--- src/rtl/ets_sweep_sequencer_pkg.sv ---
// ---------------------------------------------------------------------------
// ets_sweep_pkg
// Shared definitions for the ETS sweep sequencer: FSM state encoding, the
// word stored when a sampler run times out, and the point-count clamp helper.
// ---------------------------------------------------------------------------
package ets_sweep_pkg;

  typedef enum logic [1:0] {
    ST_IDLE   = 2'd0,
    ST_SETTLE = 2'd1,
    ST_RUN    = 2'd2,
    ST_WAIT   = 2'd3
  } sweep_state_t;

  localparam logic [31:0] TIMEOUT_SENTINEL = 32'hFFFF_FFFF;

  // Limits a requested point count to the number of buffer entries.
  function automatic logic [31:0] STEP_COUNT_MAX(input logic [31:0] req,
                                                 input logic [31:0] depth);
    logic [31:0] res;
    if (req > depth) begin
      res = depth;
    end else begin
      res = req;
    end
    return res;
  endfunction

endpackage

--- src/rtl/ets_sweep_sequencer_if.sv ---
// ---------------------------------------------------------------------------
// ets_sweep_if
// Bundles the sweep sequencer's configuration, clock-generator, sampler and
// buffer read-back signals.
//   master : the sequencer side (drives timing_control, request_run, rd_data,
//            busy, done, error, points_captured)
//   slave  : the environment side (drives start/abort, sweep setup, locked,
//            sampler result and rd_addr)
// Parameter DEPTH must match the sequencer's DEPTH.
// ---------------------------------------------------------------------------
interface ets_sweep_if #(
  parameter int DEPTH = 64
);
  localparam int AW = $clog2(DEPTH);

  logic          start;
  logic          abort;
  logic [31:0]   phase_start;
  logic [31:0]   phase_step;
  logic [AW:0]   step_count;
  logic [31:0]   timing_control;
  logic          locked;
  logic          request_run;
  logic          result_ready;
  logic [31:0]   sampler_result;
  logic [AW-1:0] rd_addr;
  logic [31:0]   rd_data;
  logic          busy;
  logic          done;
  logic          error;
  logic [AW:0]   points_captured;

  modport master (
    input  start, abort, phase_start, phase_step, step_count,
    input  locked, result_ready, sampler_result, rd_addr,
    output timing_control, request_run, rd_data, busy, done, error,
    output points_captured
  );

  modport slave (
    output start, abort, phase_start, phase_step, step_count,
    output locked, result_ready, sampler_result, rd_addr,
    input  timing_control, request_run, rd_data, busy, done, error,
    input  points_captured
  );

endinterface

--- src/rtl/ets_sweep_sequencer_ram.sv ---
// ---------------------------------------------------------------------------
// ets_result_ram
// Simple dual-port result buffer, DEPTH x 32.
//   clk, reset : clock, synchronous active-high reset (read register only)
//   we_i, waddr_i, wdata_i : write port
//   raddr_i, rdata_o       : registered read port, one-cycle latency; a read
//                            of the address written in the same cycle
//                            returns the old contents
// ---------------------------------------------------------------------------
module ets_result_ram #(
  parameter int DEPTH = 64,
  parameter int AW    = $clog2(DEPTH)
) (
  input  logic          clk,
  input  logic          reset,
  input  logic          we_i,
  input  logic [AW-1:0] waddr_i,
  input  logic [31:0]   wdata_i,
  input  logic [AW-1:0] raddr_i,
  output logic [31:0]   rdata_o
);

  logic [31:0] mem_q [DEPTH];
  logic [31:0] rdata_q;

  // Write port; storage is deliberately left unreset.
  always_ff @(posedge clk) begin
    if (we_i) begin
      mem_q[waddr_i] <= wdata_i;
    end
  end

  // Registered read port.
  always_ff @(posedge clk) begin
    if (reset) begin
      rdata_q <= 32'd0;
    end else begin
      rdata_q <= mem_q[raddr_i];
    end
  end

  assign rdata_o = rdata_q;

endmodule

--- src/rtl/ets_sweep_sequencer.sv ---
// ---------------------------------------------------------------------------
// ets_sweep_sequencer
// Steps the ETS clock generator through a series of phase words, fires one
// sampler run per point once the clock has settled and locked, and stores
// each result in an on-chip buffer for read-back.
//   clk   : system clock
//   reset : synchronous, active-high
//   bus   : ets_sweep_if.master (setup, clock-generator timing control and
//           lock, sampler handshake, buffer read port, status)
// Optional feature: define ETS_SWEEP_TIMEOUT_EN to bound the wait for a
// sampler result to TIMEOUT_CYCLES; a timed-out point stores the sentinel
// word and raises the sticky error flag. Without it, error is tied low.
// ---------------------------------------------------------------------------
module ets_sweep_sequencer
  import ets_sweep_pkg::*;
#(
  parameter int DEPTH          = 64,
  parameter int SETTLE_CYCLES  = 256,
  parameter int TIMEOUT_CYCLES = 1048576
) (
  input  logic        clk,
  input  logic        reset,
  ets_sweep_if.master bus
);

  localparam int AW = $clog2(DEPTH);
  localparam int SW = $clog2(SETTLE_CYCLES + 1);
  localparam logic [SW-1:0] SETTLE_LAST = SW'(SETTLE_CYCLES - 1);

  sweep_state_t  state_q;
  logic [31:0]   tc_q;
  logic [31:0]   step_q;
  logic [AW:0]   count_q;
  logic [AW:0]   pcap_q;
  logic [AW-1:0] idx_q;
  logic [SW-1:0] settle_q;
  logic          req_q;
  logic          done_q;

  logic [AW:0]   clamp_d;
  logic          last_d;
  logic          wr_en_d;
  logic [31:0]   wr_data_d;

`ifdef ETS_SWEEP_TIMEOUT_EN
  localparam int TW = $clog2(TIMEOUT_CYCLES + 1);
  localparam logic [TW-1:0] TMO_LAST = TW'(TIMEOUT_CYCLES - 1);
  logic [TW-1:0] tmo_q;
  logic          err_q;
  logic          timed_out_d;
`endif

  assign clamp_d = (AW+1)'(STEP_COUNT_MAX(32'(bus.step_count), 32'(DEPTH)));
  assign last_d  = (({1'b0, idx_q} + (AW+1)'(1)) == count_q);

  // Buffer write request: a sampler result, or the sentinel when the wait expires.
  always_comb begin
    wr_en_d   = 1'b0;
    wr_data_d = bus.sampler_result;
`ifdef ETS_SWEEP_TIMEOUT_EN
    timed_out_d = 1'b0;
`endif
    if (state_q == ST_WAIT) begin
      if (bus.result_ready) begin
        wr_en_d = 1'b1;
      end
`ifdef ETS_SWEEP_TIMEOUT_EN
      else if (tmo_q == TMO_LAST) begin
        wr_en_d     = 1'b1;
        wr_data_d   = TIMEOUT_SENTINEL;
        timed_out_d = 1'b1;
      end
`endif
      else begin
        wr_en_d = 1'b0;
      end
    end else begin
      wr_en_d = 1'b0;
    end
  end

  // Sweep FSM with settle/timeout counters and the phase accumulator.
  always_ff @(posedge clk) begin
    if (reset) begin
      state_q  <= ST_IDLE;
      tc_q     <= 32'd0;
      step_q   <= 32'd0;
      count_q  <= '0;
      pcap_q   <= '0;
      idx_q    <= '0;
      settle_q <= '0;
      req_q    <= 1'b0;
      done_q   <= 1'b0;
`ifdef ETS_SWEEP_TIMEOUT_EN
      tmo_q    <= '0;
      err_q    <= 1'b0;
`endif
    end else begin
      req_q <= 1'b0;
      case (state_q)
        ST_IDLE: begin
          // abort is meaningless here, so start always wins
          if (bus.start) begin
            tc_q    <= bus.phase_start;
            step_q  <= bus.phase_step;
            count_q <= clamp_d;
            idx_q   <= '0;
            pcap_q  <= '0;
`ifdef ETS_SWEEP_TIMEOUT_EN
            err_q   <= 1'b0;
`endif
            if (clamp_d == '0) begin
              done_q <= 1'b1;
            end else begin
              done_q   <= 1'b0;
              settle_q <= '0;
              state_q  <= ST_SETTLE;
            end
          end
        end
        ST_SETTLE: begin
          if (bus.abort) begin
            state_q <= ST_IDLE;
          end else if (settle_q != SETTLE_LAST) begin
            settle_q <= settle_q + SW'(1);
          end else if (bus.locked) begin
            req_q   <= 1'b1;
            state_q <= ST_RUN;
          end
        end
        ST_RUN: begin
          if (bus.abort) begin
            state_q <= ST_IDLE;
          end else begin
            state_q <= ST_WAIT;
          end
`ifdef ETS_SWEEP_TIMEOUT_EN
          tmo_q <= '0;
`endif
        end
        ST_WAIT: begin
          // the point is stored even when abort arrives in the same cycle
          if (wr_en_d) begin
            pcap_q <= pcap_q + (AW+1)'(1);
          end
`ifdef ETS_SWEEP_TIMEOUT_EN
          if (timed_out_d) begin
            err_q <= 1'b1;
          end
`endif
          if (bus.abort) begin
            state_q <= ST_IDLE;
          end else if (wr_en_d) begin
            if (last_d) begin
              done_q  <= 1'b1;
              state_q <= ST_IDLE;
            end else begin
              tc_q     <= tc_q + step_q;
              idx_q    <= idx_q + AW'(1);
              settle_q <= '0;
              state_q  <= ST_SETTLE;
            end
          end
`ifdef ETS_SWEEP_TIMEOUT_EN
          else begin
            tmo_q <= tmo_q + TW'(1);
          end
`endif
        end
        default: begin
          state_q <= ST_IDLE;
        end
      endcase
    end
  end

  ets_result_ram #(
    .DEPTH (DEPTH),
    .AW    (AW)
  ) u_ram (
    .clk     (clk),
    .reset   (reset),
    .we_i    (wr_en_d),
    .waddr_i (idx_q),
    .wdata_i (wr_data_d),
    .raddr_i (bus.rd_addr),
    .rdata_o (bus.rd_data)
  );

  assign bus.timing_control  = tc_q;
  assign bus.request_run     = req_q;
  assign bus.busy            = (state_q != ST_IDLE);
  assign bus.done            = done_q;
  assign bus.points_captured = pcap_q;
`ifdef ETS_SWEEP_TIMEOUT_EN
  assign bus.error = err_q;
`else
  assign bus.error = 1'b0;
`endif

endmodule

--- src/flat_wrapper.sv ---
// flat-port wrapper written by rule: the top's interface ports become plain ports
module ets_sweep_sequencer_flat import ets_sweep_pkg::*;
#(
  parameter int DEPTH          = 64,
  parameter int SETTLE_CYCLES  = 256,
  parameter int TIMEOUT_CYCLES = 1048576
)
  (clk, reset, bus_start, bus_abort, bus_phase_start, bus_phase_step, bus_step_count, bus_locked, bus_result_ready, bus_sampler_result, bus_rd_addr, bus_timing_control, bus_request_run, bus_rd_data, bus_busy, bus_done, bus_error, bus_points_captured);
  ets_sweep_if #(.DEPTH(DEPTH)) bus_i ();
  input  logic clk;
  input  logic reset;
  input wire logic [$bits(bus_i.start)-1:0] bus_start;
  input wire logic [$bits(bus_i.abort)-1:0] bus_abort;
  input wire logic [$bits(bus_i.phase_start)-1:0] bus_phase_start;
  input wire logic [$bits(bus_i.phase_step)-1:0] bus_phase_step;
  input wire logic [$bits(bus_i.step_count)-1:0] bus_step_count;
  input wire logic [$bits(bus_i.locked)-1:0] bus_locked;
  input wire logic [$bits(bus_i.result_ready)-1:0] bus_result_ready;
  input wire logic [$bits(bus_i.sampler_result)-1:0] bus_sampler_result;
  input wire logic [$bits(bus_i.rd_addr)-1:0] bus_rd_addr;
  output wire logic [$bits(bus_i.timing_control)-1:0] bus_timing_control;
  output wire logic [$bits(bus_i.request_run)-1:0] bus_request_run;
  output wire logic [$bits(bus_i.rd_data)-1:0] bus_rd_data;
  output wire logic [$bits(bus_i.busy)-1:0] bus_busy;
  output wire logic [$bits(bus_i.done)-1:0] bus_done;
  output wire logic [$bits(bus_i.error)-1:0] bus_error;
  output wire logic [$bits(bus_i.points_captured)-1:0] bus_points_captured;
  assign bus_i.start = bus_start;
  assign bus_i.abort = bus_abort;
  assign bus_i.phase_start = bus_phase_start;
  assign bus_i.phase_step = bus_phase_step;
  assign bus_i.step_count = bus_step_count;
  assign bus_i.locked = bus_locked;
  assign bus_i.result_ready = bus_result_ready;
  assign bus_i.sampler_result = bus_sampler_result;
  assign bus_i.rd_addr = bus_rd_addr;
  assign bus_timing_control = bus_i.timing_control;
  assign bus_request_run = bus_i.request_run;
  assign bus_rd_data = bus_i.rd_data;
  assign bus_busy = bus_i.busy;
  assign bus_done = bus_i.done;
  assign bus_error = bus_i.error;
  assign bus_points_captured = bus_i.points_captured;
  ets_sweep_sequencer #(.DEPTH(DEPTH), .SETTLE_CYCLES(SETTLE_CYCLES), .TIMEOUT_CYCLES(TIMEOUT_CYCLES)) u_core (.clk(clk), .reset(reset), .bus(bus_i));
endmodule
--- config.mk ---
export PLATFORM = ihp-sg13g2
export DESIGN_NAME = ets_sweep_sequencer_flat
export DESIGN_NICKNAME = d
export VERILOG_FILES = /design/src/rtl/ets_sweep_sequencer_pkg.sv /design/src/rtl/ets_sweep_sequencer_if.sv /design/src/rtl/ets_sweep_sequencer_ram.sv /design/src/rtl/ets_sweep_sequencer.sv /design/src/flat_wrapper.sv
export SDC_FILE = /design/constraint.sdc
export NUM_CORES = 2
export LEC_CHECK = 0
export BUFFER_PORTS_ARGS = -buffer_cell sg13g2_buf_1
export CAP_MARGIN = 20
export CORE_MARGIN = 20
export CORE_UTILIZATION = 25
export DETAILED_ROUTE_END_ITERATION = 12
export PLACE_DENSITY = 0.38
export SLEW_MARGIN = 5
export SYNTH_ARGS = -nofsm -noshare
export SYNTH_HDL_FRONTEND = slang
export SYNTH_SLANG_ARGS = --single-unit
--- constraint.sdc ---
create_clock -name clk -period 2.9 [get_ports clk]
set_clock_uncertainty 0.15 [all_clocks]
set_input_delay 0.145 -clock clk [delete_from_list [all_inputs] [get_ports clk]]
set_output_delay 0.145 -clock clk [all_outputs]
set_load 0.005 [all_outputs]
* Word-level counts from Yosys, hierarchy flattened
Memories as Yosys holds them, arrays and structs flattened. A register that Yosys moved wholly into a read port is not among the register bits. Index checks and enable logic that the tools add are counted.
Cells by class: reduce and logical (&&, ||, !) cells 12, add/sub/neg operators 5, $lt $le $gt $ge 1, bitwise logic cells 1, multiplexer cells 43, equality and inequality tests 16
Operator list (count):
- two-way mux 32 bit | 4
- one-hot mux 32 bit (2 select lines) | 1
- two-way mux 9 bit | 7
- adder 32 bit | 1
- one-hot mux 9 bit (3 select lines) | 1
- two-way mux 6 bit | 4
- two-way mux 7 bit | 3
- two-way mux 2 bit | 8
- AND reduction 5 bit | 3
- one-hot mux 7 bit (2 select lines) | 1
- inequality test 2 bit, second input constant | 6
- one-hot mux 6 bit (2 select lines) | 1
- two-way mux 1 bit | 11
- adder 9 x 1 -> 9 bit, second input constant | 1
- inequality test 3 bit, second input constant | 3
- inequality test 9 x 8 -> 1 bit, second input constant | 1
- one-hot mux 2 bit (4 select lines) | 1
- AND reduction 8 bit | 1
- adder 6 x 1 -> 7 bit, second input constant | 1
- adder 7 x 1 -> 7 bit, second input constant | 1
- == test 7 bit | 1
- greater-than comparator 7 bit, second input constant | 1
- logical NOT 7 bit | 1
- adder 6 x 1 -> 6 bit, second input constant | 1
- other kinds (11) | 14
Word-level totals: memories kept 1, flip-flop bits (word level) 97, word-level logic and storage cells 88, bits in writable memories 2048
Memory list:
- u_core.u_ram.mem_q | depth 64, width 32, rd ports 1, clocked after memory_dff 1, wr ports 1, line ets_sweep_sequencer_ram.sv:23 | logic [31:0] mem_q [DEPTH];

* Depth between registers and ports, before layout
depth in word-level cells 6, gate-level depth with buffers 19, mapped depth without buffers 13

* Modules after synthesis
From an unflattened synthesis, not the netlist that was laid out.
Unflattened totals: cells, all modules 6858, area, all modules 190615.2 µm²
Modules (own cells, without submodules):
- ets_result_ram | area an instance 178572.3 µm², times used 1, sequential area each 101896.7 µm², cells each 5974
- ets_sweep_sequencer | area an instance 12042.9 µm², times used 1, sequential area each 4751.9 µm², cells each 884

* Least setup slack after synthesis
No wires, ideal clock.
path type register -> register, start point reg u_core.step_q[0], end point reg u_core.tc_q[21] (netlist: u_core.bus.timing_control[21]), clock period less this slack 2.360 ns, path slack 0.540 ns, setup time 0.125 ns, stages on the path, launching flop included 20, arrival time 2.085 ns, data required time 2.625 ns, cells stage by stage dfrbpq_1 buf_16 a22oi_1 o21ai_1 buf_2 nand3_1 buf_4 a221oi_1 buf_8 or4_2 buf_8 nand4_1 buf_4 nor4_2 o21ai_1 a21oi_2 o21ai_1 xnor2_1 mux2_1 a21oi_2
Between the ends: longest elaborated chain between the ends 5
Ends and longest elaborated chain:
- from (decl) | line ets_sweep_sequencer.sv:32 | logic [31:0] step_q;
- from (signal assigned) | line ets_sweep_sequencer.sv:105 | step_q <= bus.phase_step;
- adder 32 bit | line ets_sweep_sequencer.sv:158 | tc_q <= tc_q + step_q;
- two-way mux 32 bit | line ets_sweep_sequencer.sv:154 | if (last_d) begin
- two-way mux 32 bit | line ets_sweep_sequencer.sv:153 | end else if (wr_en_d) begin
- two-way mux 32 bit | line ets_sweep_sequencer.sv:151 | if (bus.abort) begin
- one-hot mux 32 bit (2 select lines) | line ets_sweep_sequencer.sv:100 | case (state_q)
- to (signal assigned) | line ets_sweep_sequencer.sv:104 | tc_q <= bus.phase_start;
- to (signal assigned) | line ets_sweep_sequencer.sv:158
- to (decl) | line ets_sweep_sequencer.sv:31 | logic [31:0] tc_q;
No other way between the ends. The select of a mux whose other input is x is not followed. A chain may end at the register's enable or synchronous reset.

* Final worst setup path
start point reg u_core.step_q[0], end point reg u_core.tc_q[14] (netlist: u_core.bus.timing_control[14])
The elaborated chain is that of the path after synthesis.

==> results.yml <==
run_status:
  outcome: "complete, but fails checks"
  violations: "max-fanout violations"
timing:
  drv_slew: 0
  setup_viol: 0
  fin_ws_ns: 0.235
  drv_fanout: 6
  finalCritPeriodShare: 0.919
  max_freq_ghz: 0.375
  fin_crit_ns: 2.66
  final_hold_viol_count: 0
  maxSlewHeadroom: 0.716
  worst_pin_slew_ns: 0.713
yosys:
  synth_cell_types: 41
  synth_seq_area_share: 0.578
  syn_area_per_cell_um2: 27.5
  synth_area_um2: 184000
  yosysWarningCount: 1
  synth_largest_area_cell: "dfrbpq_1"
  yosys-top-cells-area: "dfrbpq_1, mux2_1, mux4_1, buf_1, a21oi_1"
  syn_inst: 6706
  yosys.area.top_type_share: 0.578
  ys_ff_latch: 2177
  yosys_most_used_dff: "dfrbpq_1"
route:
  metal2_length_mm: 241
  remaining_drc_errors: 0
  first_pass_iters: 5
  vias_per_cell: 6.01
  dr.max_layer_used: "Metal5"
  wl_per_cell_um: 47.7
  dr_total_vias: 59900
  routed_wl_mm: 475
  wl_metal3_mm: 232
  drt_iter0_markers: 1966
  ant_nets: 0
  wl_metal4_mm: 1.97
placement:
  dpl.hpwl_mm: 356
  gp_congestion: 0.457
  dp_cells: 9321
  portBuffers: 188
  dp_slack_ns: 0.125
worst_hold_path:
  worstHoldPathCells: 2
  worstHoldPathType: "reg -> reg"
floorplanning:
  chipHeight_um: 899
  die-area_um2: 808000
  initial_core_util: 0.251
  die-width_um: 899
  tap_cells: 0
  coreArea_um2: 734000
  rows: 226
  io_pins: 190
cts:
  clk_pin_slew_worst_paths_ns: 0.02
  clockRootBuffer: "buf_16"
  h-tree-depth: 6
  cts_buffers: 342
  worstSkewPairLatency_ns: 0.51
  clockBufferDepth: 4
  cts_tree: "built"
  cts.sinks: 2177
final_layout:
  fillers: 46100
  mostFrequentLayoutCell: "tiehi"
  area_delta_synth_final_pct: 22.9
  final_net_count: 10000
  drive_gt1_frac: 0.0830
  final_cell_mix: "tiehi, dfrbpq_1, mux2_1, buf_1, mux4_1"
  multiInputGateArea_um2: 70900
  instances_no_fill: 9960
  seq_area_um2: 107000
setup_path:
  end_kind: "register"
  worstPathRequired_ns: 3.13
  cp_max_fo: 5
  cp-start-kind: "register"
  arrival_ns: 2.90
  worstSetupPathType: "reg -> reg"
  reg2regPathDepth: 16
power_and_ir_drop:
  leakage_nw: 33200
  pwr_density_cell_nw_per_um2: 323
  ir_worst_vdd_mv: 19.1
  p_total_mw: 73.2
global_route:
  grt.overflow.total: 0
  grt_max_degree: 17
  grt_use_total: 0.0738
  grt_pass1_wl_mm: 653
  antenna_found_initial: 21
  first_global_vias: 67500
job:
  cap_violations: 0
==> stage by stage <==
stage / area, µm² / setup TNS (ns) / hold WS, ns / utilization
floorplan: 200000 / 0 / 0.101 / -
global placement: 205000 / -0.00861 / 0.116 / 0.280
detailed placement: 205000 / 0 / 0.118 / 0.280
CTS: 227000 / 0 / 0.000273 / 0.309
global route: 227000 / -0.00245 / 0.0299 / 0.309
finish: 227000 / 0 / 0.125 / 0.309
==> metal layers <==
| layer | GRT usage | vias up |
|---|---|---|
| Metal3 | 0.132 | 274 |
| Metal4 | 0.000115 | 2 |
| Metal5 | 0.0000207 | - |
| Metal2 | 0.165 | 28400 |
| Metal1 | - | 31200 |
==> worst paths after layout <==
kind | startpoint | to | slack, ns
min reg2reg | u_core.settle_q[8] | u_core.settle_q[8] | 0.13
max | u_core.step_q[0] | u_core.bus.timing_control[14] | 0.24
min | u_core.settle_q[8] | u_core.settle_q[8] | 0.13
max reg2reg | u_core.step_q[0] | u_core.bus.timing_control[14] | 0.24
==> critical path: stages, from the launching register on <==
cell and delay (ns):
dfrbpq_1 0.23, a22oi_1 0.12, o21ai_1 0.24, nand3_1 0.22, a221oi_1 0.16, buf_2 0.13, buf_1 0.08, buf_1 0.08
o21ai_1 0.08, nand3_1 0.08, a21oi_1 0.13, xnor2_1 0.16, a22oi_1 0.11, inv_1 0.05, a22oi_1 0.09, nor2_1 0.05
dlygate4sd3_1 0.38
==> registers in the layout, indices dropped and copies added, names as in the netlist <==
| signal | flops |
|---|---|
| u_core.state_q | 2 |
| u_core.settle_q | 9 |
| u_core.count_q | 7 |
| u_core.bus.timing_control | 32 |
| u_core.bus.done | 1 |
| u_core.bus.points_captured | 7 |
| u_core.idx_q | 6 |
| u_core.u_ram.mem_q | 2048 |
| u_core.bus.request_run | 1 |
| u_core.step_q | 32 |
| u_core.u_ram.rdata_o | 32 |
==> kinds of logic after synthesis <==
logic type	count (synthesis)	share of synthesized area
other	2	0.0000787
flip-flops	2177	0.578
buffers and inverters	893	0.0372
multiplexers	2730	0.339
AO/OA/AOI/OAI	306	0.0166
XOR/XNOR	43	0.00338
AND/OR/NAND/NOR	555	0.0253
==> synth_stat cells (6+ instances only) <==
| cell | count |
|---|---|
| nand2_1 | 149 |
| dfrbpq_1 | 2177 |
| buf_1 | 727 |
| mux2_1 | 2077 |
| nand3b_1 | 16 |
| xor2_1 | 12 |
| and2_1 | 42 |
| a22oi_1 | 29 |
| buf_8 | 7 |
| nor2b_1 | 13 |
| buf_2 | 112 |
| nand4_1 | 9 |
| buf_4 | 11 |
| nor3_1 | 37 |
| a21oi_1 | 143 |
| nor2_1 | 164 |
| nor4_1 | 7 |
| or2_1 | 21 |
| xnor2_1 | 31 |
| o21ai_1 | 83 |
| nand2b_1 | 49 |
| and3_1 | 6 |
| a21o_1 | 27 |
| mux4_1 | 653 |
| a221oi_1 | 17 |
| nand3_1 | 27 |
| inv_1 | 34 |
| a21oi_2 | 7 |
==> layout make-up <==
| cell class | instances | area share |
|---|---|---|
| multi-input combinational | 3634 | 0.313 |
| inverter | 35 | 0.000848 |
| tie | 2178 | 0.0697 |
| clock buffer | 389 | 0.0778 |
| clock inverter | 3 | 0.000104 |
| sequential | 2177 | 0.470 |
| antenna | 12 | 0.000288 |
| timing repair buffer | 1532 | 0.0679 |
==> power breakdown <==
group          total (mW)  switching [mW]  internal (mW)
Combinational        2.79            1.40           1.39
Clock                29.6            10.1           19.5
Sequential           40.8          0.0598           40.8
==> timing repair <==
item                                   4_1_cts  5_1_grt
setup buffers                                0        4
setup endpoints to repair                    0       10
endpoints found under the hold margin      895        0
hold buffers                               231        0
gates resized for setup                      0        3
Note: power is estimated with default switching activity, not from simulation.
